==> config.mk <==
export PLATFORM = asap7
export DESIGN_NAME = pipelined_adder
export DESIGN_NICKNAME = d
export VERILOG_FILES = /design/src/rtl/pipelined_adder.sv
export SDC_FILE = /design/constraint.sdc
export NUM_CORES = 1
export LEC_CHECK = 0
export BUFFER_PORTS_ARGS = -buffer_cell BUFx4_ASAP7_75t_R
export CAP_MARGIN = 20
export CELL_PAD_IN_SITES_DETAIL_PLACEMENT = 1
export CELL_PAD_IN_SITES_GLOBAL_PLACEMENT = 1
export CORE_MARGIN = 0.5
export CORE_UTILIZATION = 50
export CORNER = TC
export DETAILED_ROUTE_END_ITERATION = 10
export GPL_ROUTABILITY_DRIVEN = 0
export HOLD_SLACK_MARGIN = 6.0
export PLACE_DENSITY = 0.95
export SETUP_SLACK_MARGIN = 5.0
export SYNTH_ARGS = -nofsm -noshare
export SYNTH_HDL_FRONTEND = slang
export SYNTH_SLANG_ARGS = --single-unit
==> constraint.sdc <==
# times in ps, capacitances in fF
create_clock -name clk -period 1180 [get_ports clk]
set_input_delay 118 -clock clk [delete_from_list [all_inputs] [get_ports clk]]
set_output_delay 118 -clock clk [all_outputs]
set_load 5 [all_outputs]
==> src/rtl/pipelined_adder.sv <==
// ---------------------------------------------------------------------------
// pipelined_adder
//   WIDTH-bit adder/subtractor whose carry chain is cut into SEG-bit segments,
//   one register stage per segment (STAGES = WIDTH/SEG). Stage k resolves
//   segment k using the carry registered by stage k-1. Operand bits that are
//   not yet consumed travel forward with the beat, and finished sum segments
//   ride along in the same word, so every segment leaves the last stage
//   aligned. The valid/ready handshake stalls the whole pipe as one unit.
//
// Ports
//   clk        clock, all state on the rising edge
//   rst        synchronous reset, active-high
//   in_valid   operand beat valid
//   in_ready   beat can be accepted this cycle (= pipeline advance)
//   a, b       operands
//   cin        carry-in (borrow chain input in subtract mode)
//   sub        0: a + b + cin, 1: a + ~b + cin
//   out_valid  result valid
//   out_ready  downstream accepts the result this cycle
//   sum        result modulo 2^WIDTH
//   cout       raw carry out of the MSB (1 = no borrow when subtracting)
//   ovf        signed two's-complement overflow
//   zero       sum == 0
// ---------------------------------------------------------------------------
module pipelined_adder #(
   parameter int WIDTH = 32,
   parameter int SEG   = 8
) (
   input  logic             clk,
   input  logic             rst,
   input  logic             in_valid,
   output logic             in_ready,
   input  logic [WIDTH-1:0] a,
   input  logic [WIDTH-1:0] b,
   input  logic             cin,
   input  logic             sub,
   output logic             out_valid,
   input  logic             out_ready,
   output logic [WIDTH-1:0] sum,
   output logic             cout,
   output logic             ovf,
   output logic             zero
);
   localparam int STAGES = WIDTH / SEG;

   if ((SEG < 1) || (WIDTH < SEG) || (WIDTH % SEG != 0)) begin : g_cfg_err
      $error("pipelined_adder: WIDTH (%0d) must be a nonzero multiple of SEG (%0d)",
             WIDTH, SEG);
   end

   logic             adv;
   logic [WIDTH-1:0] b_eff;

   // Whole pipe moves together: it may advance whenever the output slot is
   // empty or being drained this cycle.
   assign adv      = !out_valid || out_ready;
   assign in_ready = adv;
   assign b_eff    = sub ? ~b : b;

   for (genvar k = 0; k < STAGES; k++) begin : g_stage
      localparam int LO = k * SEG;       // lowest bit handled here
      localparam int YW = WIDTH - LO;    // B bits still unconsumed on entry

      // x word: bits below LO are finished sum, bits from LO up are operand A.
      logic [WIDTH-1:0] x_in;
      logic [WIDTH-1:0] x_d;
      logic [WIDTH-1:0] x_q;
      logic [YW-1:0]    y_in;
      logic             c_in;
      logic             v_in;
      logic [SEG-1:0]   seg_s;
      logic             seg_c;
      logic             vld_q;
      logic             c_q;

      if (k == 0) begin : g_src
         assign x_in = a;
         assign y_in = b_eff;
         assign c_in = cin;
         assign v_in = in_valid;
      end else begin : g_src
         assign x_in = g_stage[k-1].x_q;
         assign y_in = g_stage[k-1].g_fwd.y_q;
         assign c_in = g_stage[k-1].c_q;
         assign v_in = g_stage[k-1].vld_q;
      end

      assign {seg_c, seg_s} = {1'b0, x_in[LO +: SEG]} + {1'b0, y_in[SEG-1:0]}
                            + {{SEG{1'b0}}, c_in};

      always_comb begin
         x_d            = x_in;
         x_d[LO +: SEG] = seg_s;
      end

      // Data registers load on every advance, bubbles included; only the
      // valid bit distinguishes a bubble.
      always_ff @(posedge clk) begin
         if (rst) begin
            vld_q <= 1'b0;
            x_q   <= '0;
            c_q   <= 1'b0;
         end else if (adv) begin
            vld_q <= v_in;
            x_q   <= x_d;
            c_q   <= seg_c;
         end
      end

      if (k < STAGES - 1) begin : g_fwd
         // Skew register: the B segments later stages still need.
         logic [YW-SEG-1:0] y_q;
         always_ff @(posedge clk) begin
            if (rst)      y_q <= '0;
            else if (adv) y_q <= y_in[YW-1:SEG];
         end
      end else begin : g_out
         // Final segment holds both operand MSBs, so the flags are formed
         // here and registered alongside the sum.
         logic ovf_q;
         logic zero_q;
         always_ff @(posedge clk) begin
            if (rst) begin
               ovf_q  <= 1'b0;
               zero_q <= 1'b0;
            end else if (adv) begin
               ovf_q  <= (x_in[WIDTH-1] == y_in[SEG-1]) &&
                         (seg_s[SEG-1] != x_in[WIDTH-1]);
               zero_q <= (x_d == '0);
            end
         end
      end
   end

   assign out_valid = g_stage[STAGES-1].vld_q;
   assign sum       = g_stage[STAGES-1].x_q;
   assign cout      = g_stage[STAGES-1].c_q;
   assign ovf       = g_stage[STAGES-1].g_out.ovf_q;
   assign zero      = g_stage[STAGES-1].g_out.zero_q;

endmodule

==> results.md, run 1 <==
* Status: finished, final reports clean
* Largest net degree at the start of global routing at 156
* P per Cell Area at 3180 nW/um^2
* Yosys top cell area share at 42.0%
* Syn avg cell area at 0.138 um^2
* Syn Nets at 1,017
* WL/cell at 2.00 um
* Fill count at 1,654
* First-pass GRT wire length at 3640 um
* Die width at 17.1 um
* Worst Tran Pin Value at 300 ps
* Initial Util at 50.7%
* Post-CTS Setup Bufs at 0
* Setup TNS at 0 ps
* Tcrit/Tclk final at 55.1%
* Headroom to the max-slew limit at 6.32%
* CTS tree: built
* Final ANT Viol Nets at 0
* RSZ-0062 raised after global routing: false
* Commonest non-fill, non-tap cell in the layout: DFFHQNx1
* Core Area at 255 um^2
* Pre-CTS setup slack at 564 ps
* Num ports at 107
* Post-DP HPWL at 1560 um
* Area leader, netlist: DFFHQNx1
* Die Y at 17.1 um
* Std cell rows at 59
* DR vias/cell at 7.20
* Worst reg-to-reg setup slack at 714 ps
* Dpl cells at 1,096
* Distinct cell type count after synthesis at 33
* First DRT Iteration DRCs at 322
* Predominant post-synthesis flop cell: DFFHQNx1
* Leakage power at 132 nW
* Reg2reg path depth at 8
* Gr usage total at 9.64%
* Max-capacitance violation count at 0
* Max Fclk at 1540 MHz
* Number of global-route vias before repair at 7,687
* Root buffer cell: BUFx4
* Min Clock Period, post-route at 650 ps
* CTS buffer count at 17
* Endpoint class of the critical path: output port
* Routed wire length at 2250 um
* Final Max Tran Viols at 0
* Post-Route Utilization at 56.7%
* Port bufs at 106
* Final worst setup slack at 530 ps
* CP Launch Type: flip-flop
* DRC at 0
* Critical path class: flip-flop to output port
* Total iterations of the first detailed-routing run at 4
* Synth area leaders: DFFHQNx1 42%, OA211x2 16%, NAND2x1 11%
* Seq/Total Area, Yosys at 42.0%
* Crit Path Max Fanout at 87
* H-tree level count at 4
* Total gr overflow at 0
* Vias at 8,104
* Area Overhead vs Synth at 11.9%
* Diode count at 0
* Die ar. at 291 um^2
* Share of layout cells above drive strength 1 at 46.5%
* Commonest cells after routing, fill and taps aside: 186 x DFFHQNx1, 178 x OA211x2, 160 x NAND2x1
* Crit path required time at 1062 ps
* Skew-Pair Late Insertion Delay at 85 ps
* Hold_buf cts at 0
* Syn. warnings at 1
* Maximum root-to-sink buffer count at 2
* Final nets at 1,077
* Clock-pin slew on the worst setup and hold paths at 17 ps
* Mapped cell area at 129 um^2
* Cts repair resizes at 0
* Skew final at 5.76 ps
* Worst hold path depth at 1
* CP arrival at 532 ps
* VDD IR max at 1.21 mV
* Post-synthesis async set-or-reset flop share at 0%
* Final Hold Vio Count at 0
* Clock sinks at 186
* Synth Instances at 937
* Setup-failing EPs final at 0
* Layout Cells excl Fill at 1,126
* Hold Crit Class: flip-flop to flip-flop
* Synth Register Bits at 186
-- state kept, by name (all words and copies together) (netlist names) --
name               count
g_stage.g_fwd.y_q     48
ovf                    1
sum                   32
zero                   1
g_stage.x_q           96
g_stage.vld_q          3
out_valid              1
cout                   1
g_stage.c_q            3
-- where the power goes --
part	leakage, nW	total (mW)	internal [mW]	switching [mW]
Clock	8.07	0.158	0.0897	0.0682
Sequential	41.8	0.219	0.207	0.0118
Combinational	82.2	0.0820	0.0477	0.0342
Total	132	0.459	0.345	0.114
-- area by class of cell --
class | instances | area [um^2] | area share, %
multi-input combinational | 565 | 64.5 | 44.7
timing repair buffer | 110 | 11.3 | 7.82
inverter | 117 | 5.21 | 3.61
clock buffer | 24 | 4.96 | 3.43
tap | 118 | 3.44 | 2.38
clock inverter | 6 | 0.758 | 0.525
sequential | 186 | 54.2 | 37.6
-- cells by family after synthesis --
| kind of cell | synth area share (%) |
|---|---|
| compound gates | 21.1 |
| fa+ha+maj | 4.53 |
| simple gates | 15.3 |
| flops | 42.0 |
| xor+xnor | 9.08 |
| buf+inv | 7.99 |
-- per-stage QoR --
stage | instance area (um^2) | hold slack (ps) | power [mW]
finish | 144 | 59.3 | 0.459
global route | 144 | 61.4 | 0.469
CTS | 144 | 61.0 | 0.461
detailed placement | 139 | 60.7 | 0.307
global placement | 139 | 58.5 | 0.305
floorplan | 129 | 54.3 | 0.290
-- worst paths after layout --
| path | start | to |
|---|---|---|
| min | g_stage[2].vld_q | out_valid |
| min reg2reg | g_stage[2].vld_q | out_valid |
| max | out_valid | in_ready |
| max reg2reg | out_valid | zero |
-- synth_stat cells, types with 7 or more instances --
cell type	n
INVx1	116
BUFx2	67
NOR2x1	8
AND2x2	14
OA21x2	11
AO21x1	15
OR2x2	18
XOR2x2	32
MAJx2	29
DFFHQNx1	186
XNOR2x2	40
NAND2x1	160
AO221x1	7
OA211x2	178
FAx1	10
-- worst max-delay path, stage by stage, from the launching register on --
cell	delay, ps
DFFHQNx1	61
NOR2x1	15
BUFx3	68
INVx4	95
BUFx6f	72
BUFx4	70
-- routing by layer --
metal | vias to the layer above | routed length, um | global-route usage (%)
M2 | 4495 | 939 | 23.2
M6 | 0 | 0 | 0
M1 | 3236 | - | -
M7 | - | 0 | 0
M5 | 0 | 60 | 2.68
M3 | 304 | 1120 | 19.3
M4 | 69 | 126 | 1.97
No activity file was read; power rests on OpenSTA's default activity.
==> run 2: changes to the inputs <==
--- a/config.mk
+++ b/config.mk
@@ -10,12 +10,12 @@
 export CELL_PAD_IN_SITES_DETAIL_PLACEMENT = 1
 export CELL_PAD_IN_SITES_GLOBAL_PLACEMENT = 1
 export CORE_MARGIN = 0.5
-export CORE_UTILIZATION = 50
+export CORE_UTILIZATION = 43
 export CORNER = TC
 export DETAILED_ROUTE_END_ITERATION = 10
 export GPL_ROUTABILITY_DRIVEN = 0
 export HOLD_SLACK_MARGIN = 6.0
-export PLACE_DENSITY = 0.95
+export PLACE_DENSITY = 0.89
 export SETUP_SLACK_MARGIN = 5.0
 export SYNTH_ARGS = -nofsm -noshare
 export SYNTH_HDL_FRONTEND = slang
==> constraint.sdc (replaced) <==
# times in ps, capacitances in fF
create_clock -name clk -period 580 [get_ports clk]
set_input_delay 58 -clock clk [delete_from_list [all_inputs] [get_ports clk]]
set_output_delay 58 -clock clk [all_outputs]
set_load 5 [all_outputs]
==> run 2 against run 1 <==
  * First-iteration DRC count fell by 9.6%
  * Combinational power up 100%
  * Critical path type is now flip-flop to flip-flop
  * Design area is 2.3% higher
  * Worst hold slack worse by 45 ps
  * Non-clock buffer count is 17 higher
==> results.md, run 2 (synthesis results as in run 1) <==
* Hold Crit Class: input port to flip-flop
* CP Launch Type: flip-flop
* Commonest non-fill, non-tap cell in the layout: DFFHQNx1
* Skew final at 7.34 ps (+1.59 ps)
* CP bufs+invs at 2 (-2)
* Top reg by flops: g_stage.x_q
* Max-capacitance violation count at 0 (unchanged)
* Setup-failing EPs final at 0 (unchanged)
* Commonest cells after routing, fill and taps aside: 186 x DFFHQNx1, 178 x OA211x2, 160 x NAND2x1
* Final nets at 1,094 (+1.6%)
* Die ar. at 336 um^2 (+15%)
* HP Start: a[19]
* Final Hold Vio Count at 0 (unchanged)
* Vias at 8,126 (+0.27%)
* Status: finished, final reports clean
* Min Clock Period, post-route at 388 ps
* WHS Endpoint: g_stage[0].x_q[19]
* CP delay by family, top: buffers and inverters
* Slowest-stage cell, CP: DFFHQNx1
* Num ports at 107 (unchanged)
* VDD IR max at 2.19 mV (+81%)
* Endpoint class of the critical path: flip-flop
* Root buffer cell: BUFx4
* Fill count at 1,816 (+9.8%)
* Cts repair resizes at 0 (unchanged)
* Port bufs at 106 (unchanged)
* Final Power at 0.929 mW (+100%)
* Routed wire length at 2310 um (+2.6%)
* Std cell rows at 64 (+8.5%)
* Post-DP HPWL at 1520 um (-2.5%)
* Hold WS at 14.1 ps (-45.2 ps)
* Worst Tran Pin Value at 197 ps (-102 ps)
* Skew-Pair Late Insertion Delay at 88 ps (+3 ps)
* Total gr overflow at 0 (unchanged)
* Clock sinks at 186 (unchanged)
* Largest register FFs at 96 (unchanged)
* P per Cell Area at 6300 nW/um^2 (+98%)
* Total iterations of the first detailed-routing run at 4 (unchanged)
* Core Area at 299 um^2 (+17%)
* Hold_buf cts at 2 (+2)
* DR vias/cell at 7.04 (-2.2%)
* Leakage power at 135 nW (+2.1%)
* Worst reg-to-reg setup slack at 192 ps (-522 ps)
* CP dominant cell by count: AND2x2
* WL/cell at 2.00 um (about the same)
* Share of layout cells above drive strength 1 at 47.5% (+0.99 points)
* Reg2reg path depth at 6 (-2)
* CP arrival at 466 ps (-66 ps)
* Number of global-route vias before repair at 7,665 (-0.29%)
* Worst flop-to-flop path endpoint: g_stage[1].x_q[10]
* Tcrit/Tclk final at 66.9%
* Initial Util at 43.2% (-7.5 points)
* DRC at 0 (unchanged)
* Critical R2R Launch: out_valid
* Die width at 18.3 um (+7.4%)
* RSZ-0062 raised after global routing: false
* CP max stage delay at 64 ps (-31 ps)
* Critical path class: flip-flop to flip-flop
* Worst path cell trace: NOR2x1, BUFx10, BUFx24, AND2x2, AO21x1, AND2x2
* Diode count at 0 (unchanged)
* Worst hold path depth at 2 (+1)
* Final ANT Viol Nets at 0 (unchanged)
* CP Depth at 6 (+1)
* H-tree level count at 4 (unchanged)
* Die Y at 18.3 um (+7.4%)
* Final Max Tran Viols at 0 (unchanged)
* Largest net degree at the start of global routing at 202 (+29%)
* Clock-pin slew on the worst setup and hold paths at 20 ps (+3 ps)
* Headroom to the max-slew limit at 38.3% (+32 points)
* Area Overhead vs Synth at 14.4%
* Max Fclk at 2580 MHz
* Setup TNS at 0 ps (unchanged)
* Crit path required time at 658 ps (-404 ps)
* Crit Path Max Fanout at 116 (+33%)
* Post-CTS Setup Bufs at 0 (unchanged)
* First-pass GRT wire length at 3720 um (+2.2%)
* CTS buffer count at 17 (unchanged)
* Gr usage total at 8.41% (-1.2 points)
* First DRT Iteration DRCs at 291 (-9.6%)
* Maximum root-to-sink buffer count at 2 (unchanged)
* CTS tree: built
-- run 2: worst max-delay path by stage --
stage | start | to | slack (ps)
after global placement | sub | g_stage[0].x_q[6] | 117
final | out_valid | g_stage[1].x_q[10] | 192
after detailed placement | sub | g_stage[0].x_q[6] | 112
after CTS | g_stage[2].c_q | zero | 194
after floorplan | sub | g_stage[0].x_q[6] | 104
after global routing | g_stage[2].c_q | zero | 184
-- run 2: routing by layer --
metal | track usage [%] | vias to the layer above | wire, um
M1 | - | 3273 | -
M2 | 20.6 | 4472 | 1010
M3 | 16.1 | 307 | 1110
M4 | 2.30 | 74 | 136
M5 | 2.00 | 0 | 57
M6 | 0 | 0 | 0
M7 | 0 | - | 0
-- run 2: cell type report --
cell class / instances / area (um^2) / area share [%]
well taps: 128 / 3.73 / 2.53
inverters: 117 / 5.21 / 3.53
clock buffers: 19 / 3.92 / 2.66
clock inverters: 13 / 2.96 / 2.00
repair buffers: 127 / 13.1 / 8.86
multi-input cells: 565 / 64.5 / 43.7
flip-flops and latches: 186 / 54.2 / 36.7
-- run 2: where the power goes --
part / switching (mW) / internal (mW) / total (mW)
combinational: 0.0695 / 0.0980 / 0.168
clock: 0.161 / 0.157 / 0.317
sequential: 0.0239 / 0.420 / 0.444
total: 0.254 / 0.675 / 0.929
-- run 2: through the flow --
stage / area, um^2 / std cells / worst slack [ps] / utilization (%)
after CTS: 146 / 1141 / 194 / 49.0
after global routing: 148 / 1155 / 184 / 49.4
final: 148 / 1155 / 192 / 49.4
after global placement: 139 / 1107 / 117 / 46.6
after detailed placement: 139 / 1107 / 112 / 46.6
after floorplan: 129 / 937 / 104 / -
==> run 3: changes to the inputs <==
--- a/config.mk
+++ b/config.mk
@@ -10,12 +10,12 @@
 export CELL_PAD_IN_SITES_DETAIL_PLACEMENT = 1
 export CELL_PAD_IN_SITES_GLOBAL_PLACEMENT = 1
 export CORE_MARGIN = 0.5
-export CORE_UTILIZATION = 43
+export CORE_UTILIZATION = 48
 export CORNER = TC
 export DETAILED_ROUTE_END_ITERATION = 10
 export GPL_ROUTABILITY_DRIVEN = 0
 export HOLD_SLACK_MARGIN = 6.0
-export PLACE_DENSITY = 0.89
+export PLACE_DENSITY = 0.93
 export SETUP_SLACK_MARGIN = 5.0
 export SYNTH_ARGS = -nofsm -noshare
 export SYNTH_HDL_FRONTEND = slang
==> constraint.sdc (replaced) <==
# times in ps, capacitances in fF
create_clock -name clk -period 385 [get_ports clk]
set_input_delay 38.5 -clock clk [delete_from_list [all_inputs] [get_ports clk]]
set_output_delay 38.5 -clock clk [all_outputs]
set_load 5 [all_outputs]
==> run 3 against run 2 <==
  * The run now ends with max-slew violations, negative setup slack unresolved
  * Sequential power grew 51%
  * Non-clock buffer count grew 21
  * Flip-flop and latch count is the same
  * Global-route usage grew 1.1 points
  * Combinational power grew 55%
  * Critical endpoint is now g_stage[0].x_q[11]
  * Largest power group unchanged
  * Critical path depth shrank 2
  * Highest routed layer unchanged
==> results.md, run 3 (synthesis results as in run 1) <==
* Sw frac at 25.2% (-2.2 points)
* Failing checks: max-slew violations, negative setup slack
* Worst hold path depth at 3 (+1)
* Largest net degree at the start of global routing at 202 (unchanged)
* Clock sinks at 186 (unchanged)
* Std cell rows at 60 (-6.3%)
* Largest register FFs at 96 (unchanged)
* HP Start: a[9]
* Routed wire length at 2400 um (+4.1%)
* Final worst setup slack at -81.6 ps (-274 ps)
* Critical R2R Launch: out_valid
* Worst path cell trace: NOR2x1, BUFx24, OR2x2, OA211x2
* CTS buffer count at 17 (unchanged)
* H-tree level count at 4 (unchanged)
* Final ANT Viol Nets at 0 (unchanged)
* Reg2reg path depth at 4 (-2)
* Vias at 8,232 (+1.3%)
* Number of global-route vias before repair at 7,718 (+0.69%)
* Area Overhead vs Synth at 15.2%
* CTS tree: built
* WL/cell at 2.06 um (+2.9%)
* Core Area at 264 um^2 (-12%)
* Tcrit/Tclk final at 121% (+54 points)
* CP bufs+invs at 1 (-1)
* Share of layout cells above drive strength 1 at 48.6% (+1.1 points)
* Commonest cells after routing, fill and taps aside: 186 x DFFHQNx1, 178 x OA211x2, 160 x NAND2x1
* DRC at 0 (unchanged)
* Worst Tran Pin Value at 588 ps (+391 ps)
* RSZ-0062 raised after global routing: false
* Maximum root-to-sink buffer count at 2 (unchanged)
* VDD IR max at 3.61 mV (+65%)
* Crit Path Max Fanout at 201 (+73%)
* Hold Crit Class: input port to flip-flop
* Final nets at 1,115 (+1.9%)
* Headroom to the max-slew limit at -83.7% (-120 points)
* Final Max Tran Viols at 140 (+140)
* First-pass GRT wire length at 3780 um (+1.6%)
* Clk pwr share at 35.8% (+1.6 points)
* Max-capacitance violation count at 0 (unchanged)
* WHS Endpoint: g_stage[0].x_q[9]
* Final Hold Vio Count at 0 (unchanged)
* CP delay by family, top: simple AND/OR/NAND/NOR gates
* Setup TNS at -3139 ps (-3139 ps)
* CP Launch Type: flip-flop
* Skew-Pair Late Insertion Delay at 87 ps (-2 ps)
* Die width at 17.4 um (-5.1%)
* Total iterations of the first detailed-routing run at 4 (unchanged)
* Initial Util at 48.8% (+5.6 points)
* Endpoint class of the critical path: flip-flop
* Commonest non-fill, non-tap cell in the layout: DFFHQNx1
* Post-DP HPWL at 1580 um (+3.8%)
* DR vias/cell at 7.05 (+0.18%)
* Top reg by flops: g_stage.x_q
* Sequential group share of total power at 46.3% (-1.5 points)
* Gr usage total at 9.55% (+1.1 points)
* Critical path class: flip-flop to flip-flop
* Crit path required time at 462 ps (-196 ps)
* Num ports at 107 (unchanged)
* Skew final at 6.34 ps (-1.00 ps)
* Worst flop-to-flop path endpoint: g_stage[0].x_q[11]
* Placed cell area at 140 um^2 (+0.23%)
* Die ar. at 303 um^2 (-9.9%)
* Clock-pin slew on the worst setup and hold paths at 17 ps (-3 ps)
* Setup-failing EPs final at 61 (+61)
* Fill count at 1,725 (-5.0%)
* Total gr overflow at 0 (unchanged)
* Die Y at 17.4 um (-5.1%)
* First DRT Iteration DRCs at 294 (+1.0%)
* Status: complete, but fails checks
* Max Fclk at 2140 MHz (-17%)
* Switching power total at 0.365 mW (+44%)
* Design Area, Final at 149 um^2 (+0.70%)
* Port bufs at 106 (unchanged)
* Root buffer cell: BUFx4
* Diode count at 0 (unchanged)
* CP arrival at 543 ps (+77 ps)
* Pint at 1.08 mW (+61%)
* P per Cell Area at 9750 nW/um^2 (+55%)
* Min Clock Period, post-route at 467 ps (+78.6 ps)
* CP max stage delay at 90 ps (+26 ps)
* Worst reg-to-reg setup slack at -82 ps (-274 ps)
* Slowest-stage cell, CP: OR2x2
* Comb pwr share at 18.0% (about the same)
* Leakage power at 137 nW (+1.9%)
-- run 3: changes by cell type in the layout (fill, tap and decap cells not counted), sizes merged --
cell     previous run  this run
INV               123       121
CKINVDC             7         3
BUF               146       173
-- run 3: how the worst max path moves through the flow --
stage / startpoint / depth (start not counted) / endpoint / slack, ps
after floorplan: sub / 14 / g_stage[0].x_q[6] / -19
after global placement: sub / 12 / g_stage[0].x_q[6] / 12
after detailed placement: sub / 12 / g_stage[0].x_q[6] / 5
after CTS: g_stage[2].c_q / 11 / zero / 15
after global routing: out_valid / 4 / in_ready / 2
final: out_valid / 4 / g_stage[0].x_q[11] / -82
-- run 3: cell type report --
type / instances / area (um^2) / area share, %
Tap cell: 120 / 3.50 / 2.35
Inverter: 117 / 5.21 / 3.50
Clock buffer: 25 / 5.31 / 3.57
Timing Repair Buffer: 148 / 14.6 / 9.82
Sequential cell: 186 / 54.2 / 36.5
Multi-Input combinational cell: 565 / 64.5 / 43.4
Clock inverter: 7 / 1.33 / 0.893
-- run 3: tightest hold or removal path: cells and delay by family --
family / cells / cell delay [ps]
buf+inv: 2 / 40
compound gates: 1 / 31
-- run 3: repair_timing --
item / CTS / global route
hold endpoints to repair: 22 / 13
setup endpoints to repair: 0 / 1
hold buffers: 20 / 13
setup buffers: 0 / 1
resized for setup: 0 / 0
-- run 3: per-layer routing --
metal | vias up | global-route usage, % | wire, um
M2 | 4539 | 23.6 | 1020
M6 | 0 | 0 | 0
M4 | 65 | 2.48 | 132
M7 | - | 0 | 0
M3 | 313 | 18.4 | 1200
M1 | 3315 | - | -
M5 | 0 | 2.21 | 50
-- run 3: power by group through the flow --
stage	Combinational (mW)	Clock, mW	Sequential (mW)
after floorplan	0.205	0	0.684
after global placement	0.247	0	0.689
after detailed placement	0.251	0	0.690
after CTS	0.256	0.521	0.672
after global routing	0.270	0.539	0.672
final	0.260	0.519	0.671
-- run 3: through the flow --
stage / setup slack, ps / hold slack [ps] / util, % / power [mW] / instances
floorplan: -19.3 / 54.3 / - / 0.889 / 937
global placement: 12.3 / 55.8 / 52.8 / 0.936 / 1102
detailed placement: 4.99 / 56.0 / 52.8 / 0.942 / 1102
CTS: 15.5 / 6.09 / 55.9 / 1.45 / 1154
global route: 2.09 / 6.11 / 56.3 / 1.48 / 1168
finish: -81.6 / 11.2 / 56.3 / 1.45 / 1168
